File: config.mk
export PLATFORM = asap7
export DESIGN_NAME = rs
export DESIGN_NICKNAME = d
export VERILOG_FILES = /design/src/rtl/rs_pkg.sv /design/src/rtl/rs_entry.sv /design/src/rtl/rs.sv
export SDC_FILE = /design/constraint.sdc
export NUM_CORES = 1
export LEC_CHECK = 0
export ABC_AREA = 1
export BUFFER_PORTS_ARGS = -buffer_cell BUFx2_ASAP7_75t_R
export CORE_UTILIZATION = 57
export CORNER = BC
export CTS_BUF_LIST = BUFx8_ASAP7_75t_R
export DETAILED_ROUTE_END_ITERATION = 10
export GPL_TIMING_DRIVEN = 0
export PLACE_DENSITY = 0.84
export SLEW_MARGIN = 0
export SYNTH_ARGS = -nofsm -noshare
export SYNTH_HDL_FRONTEND = slang
export SYNTH_HIERARCHICAL = 1
export SYNTH_MINIMUM_KEEP_SIZE = 0
export SYNTH_SLANG_ARGS = --single-unit
File: constraint.sdc
# times in ps, capacitances in fF
create_clock -name clock -period 280 [get_ports clock]
set_input_delay 56 -clock clock [delete_from_list [all_inputs] [get_ports clock]]
set_output_delay 56 -clock clock [all_outputs]
set_load 5 [all_outputs]
File: src/rtl/rs_pkg.sv
// Shared core definitions (sys_defs) used by the reservation station:
// CDB tag, ALU function codes, station kinds and the ID/EX packet.
package rs_pkg;

  localparam int unsigned XLEN   = 32;
  localparam int unsigned REG_W  = 5;
  localparam int unsigned TAG_W  = 6;
  localparam int unsigned NUM_RS = 5;

  // Physical-register tag as carried by operands and broadcast on the CDB
  typedef struct packed {
    logic [TAG_W-1:0] tag;
    logic             ready;
    logic             valid;
  } TAG;

  localparam int unsigned TAG_BITS = $bits(TAG);

  typedef enum logic [4:0] {
    ALU_ADD    = 5'h00,
    ALU_SUB    = 5'h01,
    ALU_SLT    = 5'h02,
    ALU_SLTU   = 5'h03,
    ALU_AND    = 5'h04,
    ALU_OR     = 5'h05,
    ALU_XOR    = 5'h06,
    ALU_SLL    = 5'h07,
    ALU_SRL    = 5'h08,
    ALU_SRA    = 5'h09,
    ALU_MUL    = 5'h0a,
    ALU_MULH   = 5'h0b,
    ALU_MULHSU = 5'h0c,
    ALU_MULHU  = 5'h0d
  } ALU_FUNC;

  // Station index order doubles as issue priority (lowest index wins)
  typedef enum logic [2:0] {
    RS_ALU = 3'd0,
    RS_FP1 = 3'd1,
    RS_FP2 = 3'd2,
    RS_LD  = 3'd3,
    RS_ST  = 3'd4
  } RS_KIND;

  typedef struct packed {
    logic [XLEN-1:0]  npc;
    logic [XLEN-1:0]  inst;
    logic [REG_W-1:0] dest_reg_idx;
    ALU_FUNC          alu_func;
    logic             rd_mem;
    logic             wr_mem;
    logic             halt;
    logic             illegal;
    logic             valid;
    TAG               T1;
    TAG               T2;
  } ID_EX_PACKET;

  localparam int unsigned PKT_W = $bits(ID_EX_PACKET);

  // A broadcast matches an operand only if both are valid and tags agree
  function automatic logic tag_hit(input TAG t, input TAG b);
    return b.valid && t.valid && (t.tag == b.tag);
  endfunction

  // Operand with the broadcast applied to its ready bit
  function automatic TAG tag_wake(input TAG t, input TAG b);
    TAG r;
    r = t;
    if (tag_hit(t, b)) r.ready = 1'b1;
    return r;
  endfunction

  // Operands that are not needed count as ready
  function automatic logic operand_ready(input TAG t);
    return !t.valid || t.ready;
  endfunction

  // Packet with the broadcast applied to both operands
  function automatic ID_EX_PACKET wake_pkt(input ID_EX_PACKET p, input TAG b);
    ID_EX_PACKET r;
    r    = p;
    r.T1 = tag_wake(p.T1, b);
    r.T2 = tag_wake(p.T2, b);
    return r;
  endfunction

endpackage

File: src/rtl/rs_entry.sv
// Single reservation-station slot: holds one packet, snoops the CDB for
// operand wakeup and reports occupancy and issue eligibility.
// RS_CDB_BYPASS_EN: the live CDB also counts toward eligibility/view.
module rs_entry
  import rs_pkg::*;
(
  input  logic        clock,
  input  logic        reset,
  input  logic        load,
  input  logic        clear,
  input  ID_EX_PACKET load_pkt,
  input  TAG          cdb,
  output logic        busy,
  output logic        ready_c,
  output ID_EX_PACKET pkt_c
);

  ID_EX_PACKET entry_q;
  logic        busy_q;
  ID_EX_PACKET view;
  logic        cdb_unused;

  // The CDB ready bit carries no meaning for wakeup
  assign cdb_unused = cdb.ready;

  // Occupancy and stored packet; wakeup applies to held and incoming packets
  always_ff @(posedge clock or negedge reset) begin
    if (!reset) begin
      busy_q  <= 1'b0;
      entry_q <= '0;
    end else if (load) begin
      busy_q  <= 1'b1;
      entry_q <= wake_pkt(load_pkt, cdb);
    end else if (clear) begin
      busy_q  <= 1'b0;
    end else if (busy_q) begin
      entry_q <= wake_pkt(entry_q, cdb);
    end
  end

  // Packet as seen by the issue selector
  always_comb begin
    view = '0;
    if (busy_q) begin
`ifdef RS_CDB_BYPASS_EN
      view = wake_pkt(entry_q, cdb);
`else
      view = entry_q;
`endif
    end
  end

  // Eligible when occupied with both operands ready
  always_comb begin
    ready_c = busy_q && operand_ready(view.T1) && operand_ready(view.T2);
  end

  assign pkt_c = view;
  assign busy  = busy_q;

endmodule

File: src/rtl/rs.sv
// Reservation station between dispatch and execute: five single-entry
// stations (ALU, FP1, FP2, LD, ST), CDB wakeup and fixed-priority issue.
// Optional build macro RS_CDB_BYPASS_EN lets a live CDB broadcast make an
// entry eligible in the same cycle; by default wakeup is registered only.
module rs
  import rs_pkg::*;
(
  input  logic             clock,
  input  logic             reset,
  input  logic [PKT_W-1:0] input_pkt,
  input  logic [TAG_BITS-1:0] cdb,
  output logic             rs_busy_alu,
  output logic             rs_busy_fp1,
  output logic             rs_busy_fp2,
  output logic             rs_busy_ld,
  output logic             rs_busy_st,
  output logic [PKT_W-1:0] issue_pkt,
  output logic             issue
);

  ID_EX_PACKET        in_pkt;
  TAG                 cdb_tag;
  RS_KIND             target;
  logic               accept;
  logic [NUM_RS-1:0]  load_vec;
  logic [NUM_RS-1:0]  busy_vec;
  logic [NUM_RS-1:0]  ready_vec;
  logic [NUM_RS-1:0]  grant_vec;
  ID_EX_PACKET        entry_pkt [NUM_RS];
  ID_EX_PACKET        sel_pkt;

  assign in_pkt  = ID_EX_PACKET'(input_pkt);
  assign cdb_tag = TAG'(cdb);

  // Route an accepted dispatch to its station; busy targets drop the packet
  always_comb begin
    target   = RS_ALU;
    load_vec = '0;
    accept   = in_pkt.valid && !in_pkt.illegal;
    if (in_pkt.rd_mem) begin
      target = RS_LD;
    end else if (in_pkt.wr_mem) begin
      target = RS_ST;
    end else if (in_pkt.alu_func == ALU_MUL) begin
      target = busy_vec[RS_FP1] ? RS_FP2 : RS_FP1;
    end
    if (accept && !busy_vec[target]) begin
      load_vec = NUM_RS'(1) << target;
    end
  end

  // Five station slots, indexed by RS_KIND
  for (genvar g = 0; g < NUM_RS; g++) begin : g_entry
    rs_entry u_entry (
      .clock    (clock),
      .reset    (reset),
      .load     (load_vec[g]),
      .clear    (grant_vec[g]),
      .load_pkt (in_pkt),
      .cdb      (cdb_tag),
      .busy     (busy_vec[g]),
      .ready_c  (ready_vec[g]),
      .pkt_c    (entry_pkt[g])
    );
  end

  // Lowest-index eligible station wins: ALU > FP1 > FP2 > LD > ST
  always_comb begin
    grant_vec = ready_vec & (NUM_RS'(~ready_vec) + NUM_RS'(1));
  end

  // Issue mux; non-selected entries present zero so an OR-reduce suffices
  always_comb begin
    sel_pkt = '0;
    for (int unsigned i = 0; i < NUM_RS; i++) begin
      if (grant_vec[i]) sel_pkt = sel_pkt | entry_pkt[i];
    end
  end

  assign issue       = |grant_vec;
  assign issue_pkt   = PKT_W'(sel_pkt);
  assign rs_busy_alu = busy_vec[RS_ALU];
  assign rs_busy_fp1 = busy_vec[RS_FP1];
  assign rs_busy_fp2 = busy_vec[RS_FP2];
  assign rs_busy_ld  = busy_vec[RS_LD];
  assign rs_busy_st  = busy_vec[RS_ST];

endmodule

==> impl_results.md, run 1 <==
- Failing checks: setup timing
- Period utilization: 133%
- H-tree levels: 2
- Cell variety after synth: 32
- Worst-margin pin slew: 286 ps
- Min Hold Slack: 4.24 ps
- CP Max Fanout: 7
- Pin count of the biggest net entering global routing: 108
- Sink Count: 480
- Register area share after synthesis: 42.5%
- #FFs+latches synth: 480
- Fin util: 67.2%
- Via Count: 30737
- Pre-CTS WS: -52.8 ps
- M4 WL: 1670 µm
- Initial Utilization: 57.4%
- Setup Skew: 5.11 ps
- Placer Congestion: 0.601
- Post-route ant nets: 0
- Critical Path AT: 315 ps
- Total of max-cap violations: 0
- Slew Viols, Final: 0
- M3 WL: 5270 µm
- Slew HR: 10.5%
- Crit end category: output port
- Root buffer cell: BUFx8
- Synth warnings: 37
- Pre-Repair DR Iteration Count: 5
- DR DRC count: 0
- WS Path Type: flop to output port
- CTS tree: done
- Critical Path RT: 224 ps
- PortBufs: 203
- Routed M2 length: 3300 µm
- First-pass GRT wire length: 15700 µm
- Post-Syn Area per Cell: 0.139 µm²
- Vias per cell: 7.32
- Area Overhead vs Synth: 17.2%
- I/O Pins: 206
- Status: finished, violations left
- Startpoint types: flop
- Total gr overflow: 0
- Cell Area, Synth: 428 µm²
- Core area: 747 µm²
- Leakage: 281 nW
- HPWL Detailed: 7510 µm
- Clock latency reported for the late side of the worst-skew pair: 69 ps
- Final min period: 371 ps
- Peak VDD IR: 13.6 mV
- Detailed-route wire length: 10600 µm
- Overall power: 0.0108 W
- Row cnt: 101
- All-Layer GR Usage: 14.5%
- P per Cell Area: 21500 nW/µm²
- Clock Path Buffers: 3
- Number of global-route vias before repair: 27653
- Final hold vios: 0
- Height of the die: 29.4 µm
- Worst Hold Class: input port to flop
- RSZ-0062 raised after global routing: yes
- Post-Route Setup TNS: -8035 ps
- Final setup violation count: 97
- First DRT Iteration DRCs: 840
- PnR worst setup slack: -91.3 ps
- Nets: 4015
- ANT cells: 0
- Fmax: 2690 MHz
- Syn Inst Count: 3086
- Post-DR wirelength/cell: 2.52 µm
- Die ar.: 865 µm²
- Clk slew on worst S/H paths: 12 ps
- Die W: 29.4 µm
- TritonCTS buffer count: 55
- Layout cell share with drive strength beyond 1: 21.4%
==> Yosys cell counts (all sizes together) <==
library cell,n,share of area (%)
BUF,217,4.7
NAND3,101,3.8
XNOR2,45,1.7
AOI21,21,0.57
DFFASRHQN,480,42
AOI22,95,3.2
XOR2,60,2.2
OA21,95,2.3
AND4,1,0.024
NAND2,276,5.8
TIEHI,5,0.051
OR5,1,0.027
AND2,6,0.12
OA211,1,0.027
NOR2,1000,20
AO21,470,9.6
AND3,20,0.41
AOI221,5,0.24
OR2,10,0.20
OR4,2,0.048
OAI21,3,0.082
INV,167,1.8
NOR3,5,0.19
==> state kept, by name, indices dropped and copies added (netlist names) <==
| register | count |
|---|---|
| g_entry.u_entry/entry_q | 475 |
| g_entry.u_entry/busy | 5 |
==> power breakdown <==
part	internal, W	switching, W
clock network	0.00113	0.000955
registers	0.00332	0.000656
logic	0.00212	0.00260
==> through the flow <==
stage	std cells	cell area [µm²]
2_1_floorplan	3561	449
3_3_place_gp	4017	471
3_5_place_dp	4021	473
4_1_cts	4188	497
5_1_grt	4201	502
6_report	4201	502
==> layer usage <==
metal	vias to the layer above	track usage, %
M1	10995	-
M2	16823	33.5
M3	2623	30.2
M4	294	4.26
M5	2	3.24
M6	0	0
M7	-	0
==> cell usage in the layout (no fill, tap or decap), drive strengths merged, types with 10 or more instances in the layout <==
cell / n
NAND2: 276
AOI21: 21
OA21: 95
OR2: 10
INV: 193
TIEHI: 480
DFFASRHQN: 480
AOI22: 95
NOR2: 1000
AND3: 20
NAND3: 101
XNOR2: 45
AO21: 470
XOR2: 60
BUF: 578
==> final cells by class <==
cell class                      count  area, µm²
Buffer                            216       25.2
Clock buffer                       69       12.1
Clock inverter                     26       1.40
Fill cell                        3792        245
Inverter                          167       7.67
Multi-Input combinational cell   2217        220
Sequential cell                   480        182
Tap cell                          253       7.38
Tie cell                          480       21.0
Timing Repair Buffer              293       25.2
==> path summary, 6_finish.rpt <==
| check | depth (start not counted) | start | to | slack [ps] |
|---|---|---|---|---|
| worst min register to register | 2 | g_entry[0].u_entry/entry_q[47] | g_entry[0].u_entry/entry_q[47] | 53 |
| worst max register to register | 15 | g_entry[0].u_entry/busy | g_entry[4].u_entry/entry_q[9] | -3 |
| min in group asynchronous | 3 | reset | g_entry[3].u_entry/entry_q[68] | 12 |
| worst min-delay path | 2 | input_pkt[51] | g_entry[0].u_entry/entry_q[51] | 4 |
| worst max-delay path | 12 | g_entry[0].u_entry/busy | issue_pkt[75] | -91 |
| max in group asynchronous | 5 | reset | g_entry[2].u_entry/entry_q[35] | 57 |
==> logic make-up after synthesis <==
kind of cell / share of synthesized area [%]
flip-flops: 42.5
AO/OA/AOI/OAI: 16.0
buffers and inverters: 6.46
AND/OR/NAND/NOR: 31.0
other: 0.0511
XOR/XNOR: 3.95
==> timing repair <==
action | in CTS | in global routing
setup endpoints to repair | 104 | 100
setup buffers | 18 | 10
cloned | 4 | 2
pin swaps | 10 | 23
hold endpoints to repair | 209 | 2
hold buffers | 51 | 2
gates resized for setup | 157 | 91
==> worst max-delay path, stage by stage (launching register included) <==
cell	delay (ps)
DFFASRHQNx1	42
BUFx6f	16
BUFx12f	12
AOI221x1	13
BUFx6f	21
NOR2x2	10
AND4x1	26
BUFx6f	18
BUFx12f	17
BUFx12f	16
NAND2x1	9
NAND3x1	13
BUFx3	20
Power figures use the tool's default switching activity.
==> run 2, diff against run 1 <==
- CORE_UTILIZATION: 57 -> 55
- PLACE_DENSITY: 0.84 -> 0.82
- SKIP_CTS_REPAIR_TIMING: default -> 1
==> impl_results.md, run 2 (synthesis results as in run 1) <==
- Status: finished, violations left
- Failing checks: setup timing
- Hold Startpoint: input_pkt[58]
- First DRT Iteration DRCs: 734 (-13%)
- Slew Viols, Final: 0 (unchanged)
- Pre-CTS WS: -53.3 ps (-0.498 ps)
- Fin util: 64.9% (-2.3 points)
- R2r setup slk: -4 ps (about the same)
- Pre-Repair DR Iteration Count: 6 (+1)
- First-pass GRT wire length: 15500 µm (-1.1%)
- Reg area: 182 µm² (unchanged)
- RSZ-0062 raised after global routing: yes
- Root buffer cell: BUFx8
- I/O Pins: 206 (unchanged)
- Height of the die: 29.9 µm (+1.7%)
- HPWL Detailed: 7510 µm (+0.11%)
- Via Count: 30776 (+0.13%)
- Leakage: 282 nW (+0.36%)
- Routed M2 length: 3370 µm (+2.2%)
- Worst Hold Class: input port to flop
- Post-Route Setup TNS: -8597 ps (-562 ps)
- PortBufs: 203 (unchanged)
- Post-DR wirelength/cell: 2.55 µm (+1.1%)
- Die ar.: 894 µm² (+3.4%)
- Area of the multi-input gates: 219 µm² (-0.27%)
- M4 WL: 1650 µm (-0.84%)
- Vias per cell: 7.29 (-0.30%)
- Commonest non-fill, non-tap cell in the layout: NOR2x1
- Detailed-route wire length: 10800 µm (+1.5%)
- Clk slew on worst S/H paths: 12 ps (about the same)
- Die W: 29.9 µm (+1.7%)
- Clock latency reported for the late side of the worst-skew pair: 70 ps (about the same)
- Area Overhead vs Synth: 17.4%
- DR DRC count: 0 (unchanged)
- Final hold vios: 0 (unchanged)
- CTS tree: done
- Number of global-route vias before repair: 27020 (-2.3%)
- FILL cells: 3919 (+3.3%)
- Total gr overflow: 0 (unchanged)
- Sink Count: 480 (unchanged)
- Net load switching power: 0.00422 W (+0.11%)
- Clock power frac: 19.1% (-0.3 points)
- Row cnt: 103 (+2.0%)
- Combinational group share of total power: 44.3% (+0.5 points)
- Startpoint types: flop
- RR Startpoint: g_entry[1].u_entry/busy
- Slew HR: 16.3% (+5.8 points)
- Clock Path Buffers: 3 (unchanged)
- Max reg flops: 475 (unchanged)
- Commonest non-fill, non-tap cells in the layout: NOR2x1 (998), DFFASRHQNx1 (480), TIEHIx1 (480)
- Final min period: 378 ps (+7.23 ps)
- Fmax: 2640 MHz (-1.9%)
- Period utilization: 135% (+2.6 points)
- H-tree levels: 2 (unchanged)
- WS Path Type: flop to output port
- P_int: 0.00664 W (+1.1%)
- Core area: 775 µm² (+3.8%)
- CP Max Fanout: 7 (unchanged)
- Nets: 4026 (+0.27%)
- Min Hold Slack: 3.84 ps (-0.401 ps)
- Sw Share: 38.9% (-0.23 points)
- Placer Congestion: 0.601 (about the same)
- Worst-margin pin slew: 268 ps (-18.4 ps)
- ANT cells: 0 (unchanged)
- M3 WL: 5450 µm (+3.4%)
- End of the worst register-to-register path: g_entry[4].u_entry/entry_q[9]
- Initial Utilization: 55.3% (-2.1 points)
- Post-route ant nets: 0 (unchanged)
- Setup Skew: 4.88 ps (-0.229 ps)
- All-Layer GR Usage: 13.9% (-0.58 points)
- Peak VDD IR: 7.48 mV (-45%)
- TritonCTS buffer count: 55 (unchanged)
- Crit end category: output port
- PnR worst setup slack: -98.5 ps (-7.23 ps)
- Layout cell share with drive strength beyond 1: 21.2% (-0.20 points)
- Critical Path AT: 323 ps (+7 ps)
- Critical Path RT: 224 ps (about the same)
- Hold depth: 2 (unchanged)
- Largest register by flop count: g_entry.u_entry/entry_q
- Total of max-cap violations: 0 (unchanged)
- Final setup violation count: 98 (+1.0%)
- Pin count of the biggest net entering global routing: 106 (-1.9%)
- P per Cell Area: 21600 nW/µm² (+0.50%)
- Reg2Reg Depth: 15 (unchanged)
- Hold EP: g_entry[4].u_entry/entry_q[58]
- Sequential share of power: 36.6% (-0.3 points)
==> run 2: power by group through the flow <==
stage                     sequential (W)  clock (W)  combinational (W)
final                            0.00398    0.00207            0.00481
after global routing             0.00401    0.00215            0.00497
after CTS                        0.00396    0.00206            0.00424
after detailed placement         0.00401          0            0.00423
after global placement           0.00409          0            0.00418
after floorplan                  0.00394          0            0.00348
==> run 2: final cells by class <==
type                            count  area share [%]
Multi-Input combinational cell   2217            43.6
Tap cell                          258            1.50
Tie cell                          480            4.18
Timing Repair Buffer              303            5.54
Buffer                            217            4.78
Inverter                          167            1.53
Clock buffer                       69            2.40
Sequential cell                   480            36.2
Clock inverter                     28           0.267
==> run 2: worst max-delay path by stage <==
stage                                  from  slack (ps)  cells past startpoint                              to
finish              g_entry[3].u_entry/busy         -98                     11                   issue_pkt[77]
global route        g_entry[0].u_entry/busy        -108                     13                   issue_pkt[77]
CTS                 g_entry[0].u_entry/busy        -130                     11                   issue_pkt[77]
detailed placement  g_entry[0].u_entry/busy         -53                     11                   issue_pkt[77]
global placement                      reset        -425                      1  g_entry[3].u_entry/entry_q[34]
floorplan           g_entry[1].u_entry/busy         0.6                     10                   issue_pkt[55]
==> run 2: worst max-delay path: stages (launching register included) <==
cell and delay (ps):
DFFASRHQNx1 42, BUFx6f 17, BUFx12f 14, AOI221x1 18
INVx1 13, OR4x1 32, INVx3 15, BUFx12f 18
BUFx12f 18, NAND2x2 7, NAND3x1 17, BUFx3 21
==> run 2: per-stage QoR <==
stage	cell area (µm²)	power [W]	cells
detailed placement	473	0.00824	4026
CTS	486	0.0103	4123
floorplan	449	0.00743	3561
global placement	471	0.00827	4022
global route	503	0.0111	4219
finish	503	0.0109	4219
==> run 2: routing by layer <==
metal / up-vias / global-route usage, % / part of all wire, %
M1: 11020 / - / -
M2: 16973 / 32.2 / 31
M3: 2508 / 29.1 / 51
M4: 269 / 4.00 / 15
M5: 6 / 2.78 / 2.6
M6: 0 / 0 / 0
M7: - / 0 / 0
==> run 3, diff against run 2 <==
- PLACE_DENSITY: 0.82 -> 0.79
- clock period: 280 -> 400 ps (I/O delays scaled with it)
==> impl_results.md, run 3 (synthesis results as in run 1) <==
- Leakage: 269 nW (-4.9%)
- Final hold vios: 0 (unchanged)
- M2 GRT Util: 32.2% (about the same)
- FILL cells: 4158 (+6.1%)
- Slowest cell on crit path: DFFASRHQNx1
- Top delay family on crit path: buffers and inverters
- Detailed-route wire length: 10600 µm (-1.5%)
- Worst Hold Class: input port to asynchronous set/reset pin
- Peak VDD IR: 4.48 mV (-40%)
- RSZ-0062 raised after global routing: yes
- Total gr overflow: 0 (unchanged)
- Max reg flops: 475 (unchanged)
- CP Buf/Inv Count: 6 (-1)
- CP Max Fanout: 10 (+3)
- Slew Viols, Final: 0 (unchanged)
- Clock power frac: 19.0% (about the same)
- Worst-margin pin slew: 260 ps (-7.53 ps)
- DP Cell Count: 4026 (unchanged)
- Core area: 775 µm² (unchanged)
- CP peak stage delay: 42 ps (about the same)
- P_int: 0.00441 W (-34%)
- Clk slew on worst S/H paths: 12 ps (about the same)
- Fmax: 2510 MHz
- Number of global-route vias before repair: 26823 (-0.73%)
- Initial Utilization: 55.3% (unchanged)
- CP Cell Sequence: BUFx6f, BUFx3, AOI221x1, AND4x1, BUFx6f, BUFx12f, BUFx12f, NAND2x1, NAND3x1, BUFx3
- Layer with the highest usage: M2
- First DRT Iteration DRCs: 631 (-14%)
- Period utilization: 99.6%
- Reg area: 182 µm² (unchanged)
- Status: finished clean
- Combinational group share of total power: 42.9% (-1.4 points)
- Sequential share of power: 38.1% (+1.5 points)
- P per Cell Area: 14900 nW/µm² (-31%)
- H-tree levels: 2 (unchanged)
- Final min period: 398 ps
- RR Startpoint: g_entry[2].u_entry/busy
- DR DRC count: 0 (unchanged)
- M4 WL: 1570 µm (-5.0%)
- Commonest non-fill, non-tap cells in the layout: NOR2x1 (998), DFFASRHQNx1 (480), TIEHIx1 (480)
- Crit path from: g_entry[4].u_entry/busy
- Post-DR wirelength/cell: 2.55 µm (+0.11%)
- Crit end category: output port
- Reg2Reg Depth: 12 (-3)
- Fin area: 491 µm² (-2.3%)
- M4 Resource Use GR: 3.55% (-0.45 points)
- Commonest non-fill, non-tap cell in the layout: NOR2x1
- Layout cell share with drive strength beyond 1: 19.7% (-1.5 points)
- Row cnt: 103 (unchanged)
- Die W: 29.9 µm (unchanged)
- Area of the multi-input gates: 219 µm² (-0.27%)
- First-pass GRT wire length: 15500 µm (+0.18%)
- ANT cells: 0 (unchanged)
- Clock latency reported for the late side of the worst-skew pair: 69 ps (about the same)
- Via Count: 30221 (-1.8%)
- WP depth: 10 (-1)
- Net load switching power: 0.00289 W (-32%)
- Post-route ant nets: 0 (unchanged)
- Placer Congestion: 0.602 (+0.27%)
- Die ar.: 894 µm² (unchanged)
- TritonCTS buffer count: 54 (-1.8%)
- HPWL Detailed: 7530 µm (+0.22%)
- Routed M2 length: 3410 µm (+1.1%)
- Slew HR: 18.6% (+2.4 points)
- I/O Pins: 206 (unchanged)
- Critical Path AT: 318 ps (-4 ps)
- PortBufs: 203 (unchanged)
- Setup Skew: 5.39 ps (+0.509 ps)
- Vias per cell: 7.28 (-0.22%)
- Root buffer cell: BUFx8
- Height of the die: 29.9 µm (unchanged)
- Pre-Repair DR Iteration Count: 5 (-1)
- Clock Path Buffers: 3 (unchanged)
- Sw Share: 39.6% (+0.71 points)
- All-Layer GR Usage: 14.0% (+0.045 points)
- Nets: 3963 (-1.6%)
- Area Overhead vs Synth: 14.7%
- CTS tree: done
- M3 WL: 5300 µm (-2.6%)
- Sink Count: 480 (unchanged)
- Pin count of the biggest net entering global routing: 114 (+7.5%)
- WS Path Type: flop to output port
- Non-Filler Instances: 4152 (-1.6%)
- Grt M3 use: 29.6% (+0.47 points)
- Startpoint types: flop
- Post-DP Area: 473 µm² (about the same)
- Critical Path RT: 320 ps (+96 ps)
- Largest register by flop count: g_entry.u_entry/entry_q
- Final setup violation count: 0 (-100%)
- Total of max-cap violations: 0 (unchanged)
## run 3: layout make-up
| cell class | instances | area share (%) |
|---|---|---|
| Buffer | 212 | 4.37 |
| Clock buffer | 63 | 2.24 |
| Clock inverter | 29 | 0.312 |
| Inverter | 167 | 1.56 |
| Multi-Input combinational cell | 2217 | 44.5 |
| Sequential cell | 480 | 37.1 |
| Tap cell | 258 | 1.53 |
| Tie cell | 480 | 4.28 |
| Timing Repair Buffer | 246 | 4.13 |
## run 3: per-stage QoR
stage / utilization (%) / TNS [ps] / total power [W] / hold WS, ps / setup slack, ps
floorplan: - / 0 / 0.00520 / 51.2 / 90.1
global placement: 60.8 / -133713 / 0.00579 / 52.6 / -352
detailed placement: 61.0 / 0 / 0.00576 / 52.4 / 33.2
CTS: 62.6 / -2606 / 0.00712 / 19.7 / -43.0
global route: 63.4 / -64.7 / 0.00749 / 8.91 / -6.34
finish: 63.4 / 0 / 0.00730 / 5.53 / 1.64
## run 3: worst paths after layout
| kind | end | slack, ps |
|---|---|---|
| min reg2reg | g_entry[3].u_entry/entry_q[52] | 53 |
| max in group asynchronous | g_entry[2].u_entry/entry_q[37] | 131 |
| min | g_entry[4].u_entry/entry_q[69] | 6 |
| min in group clock | g_entry[4].u_entry/entry_q[73] | 26 |
| max reg2reg | g_entry[3].u_entry/entry_q[9] | 116 |
| max | issue_pkt[75] | 2 |
## run 3: routing by layer
layer / up-vias / share of wire, %
M1: 10890 / -
M2: 16632 / 32
M3: 2420 / 50
M4: 275 / 15
M5: 4 / 2.9
M6: 0 / 0.019
M7: - / 0
## run 3: power by group through the flow
stage                     sequential [W]  clock (W)  combinational [W]
after floorplan                  0.00276          0            0.00243
after global placement           0.00287          0            0.00292
after detailed placement         0.00281          0            0.00295
after CTS                        0.00278    0.00139            0.00296
after global routing             0.00281    0.00144            0.00324
final                            0.00278    0.00139            0.00313
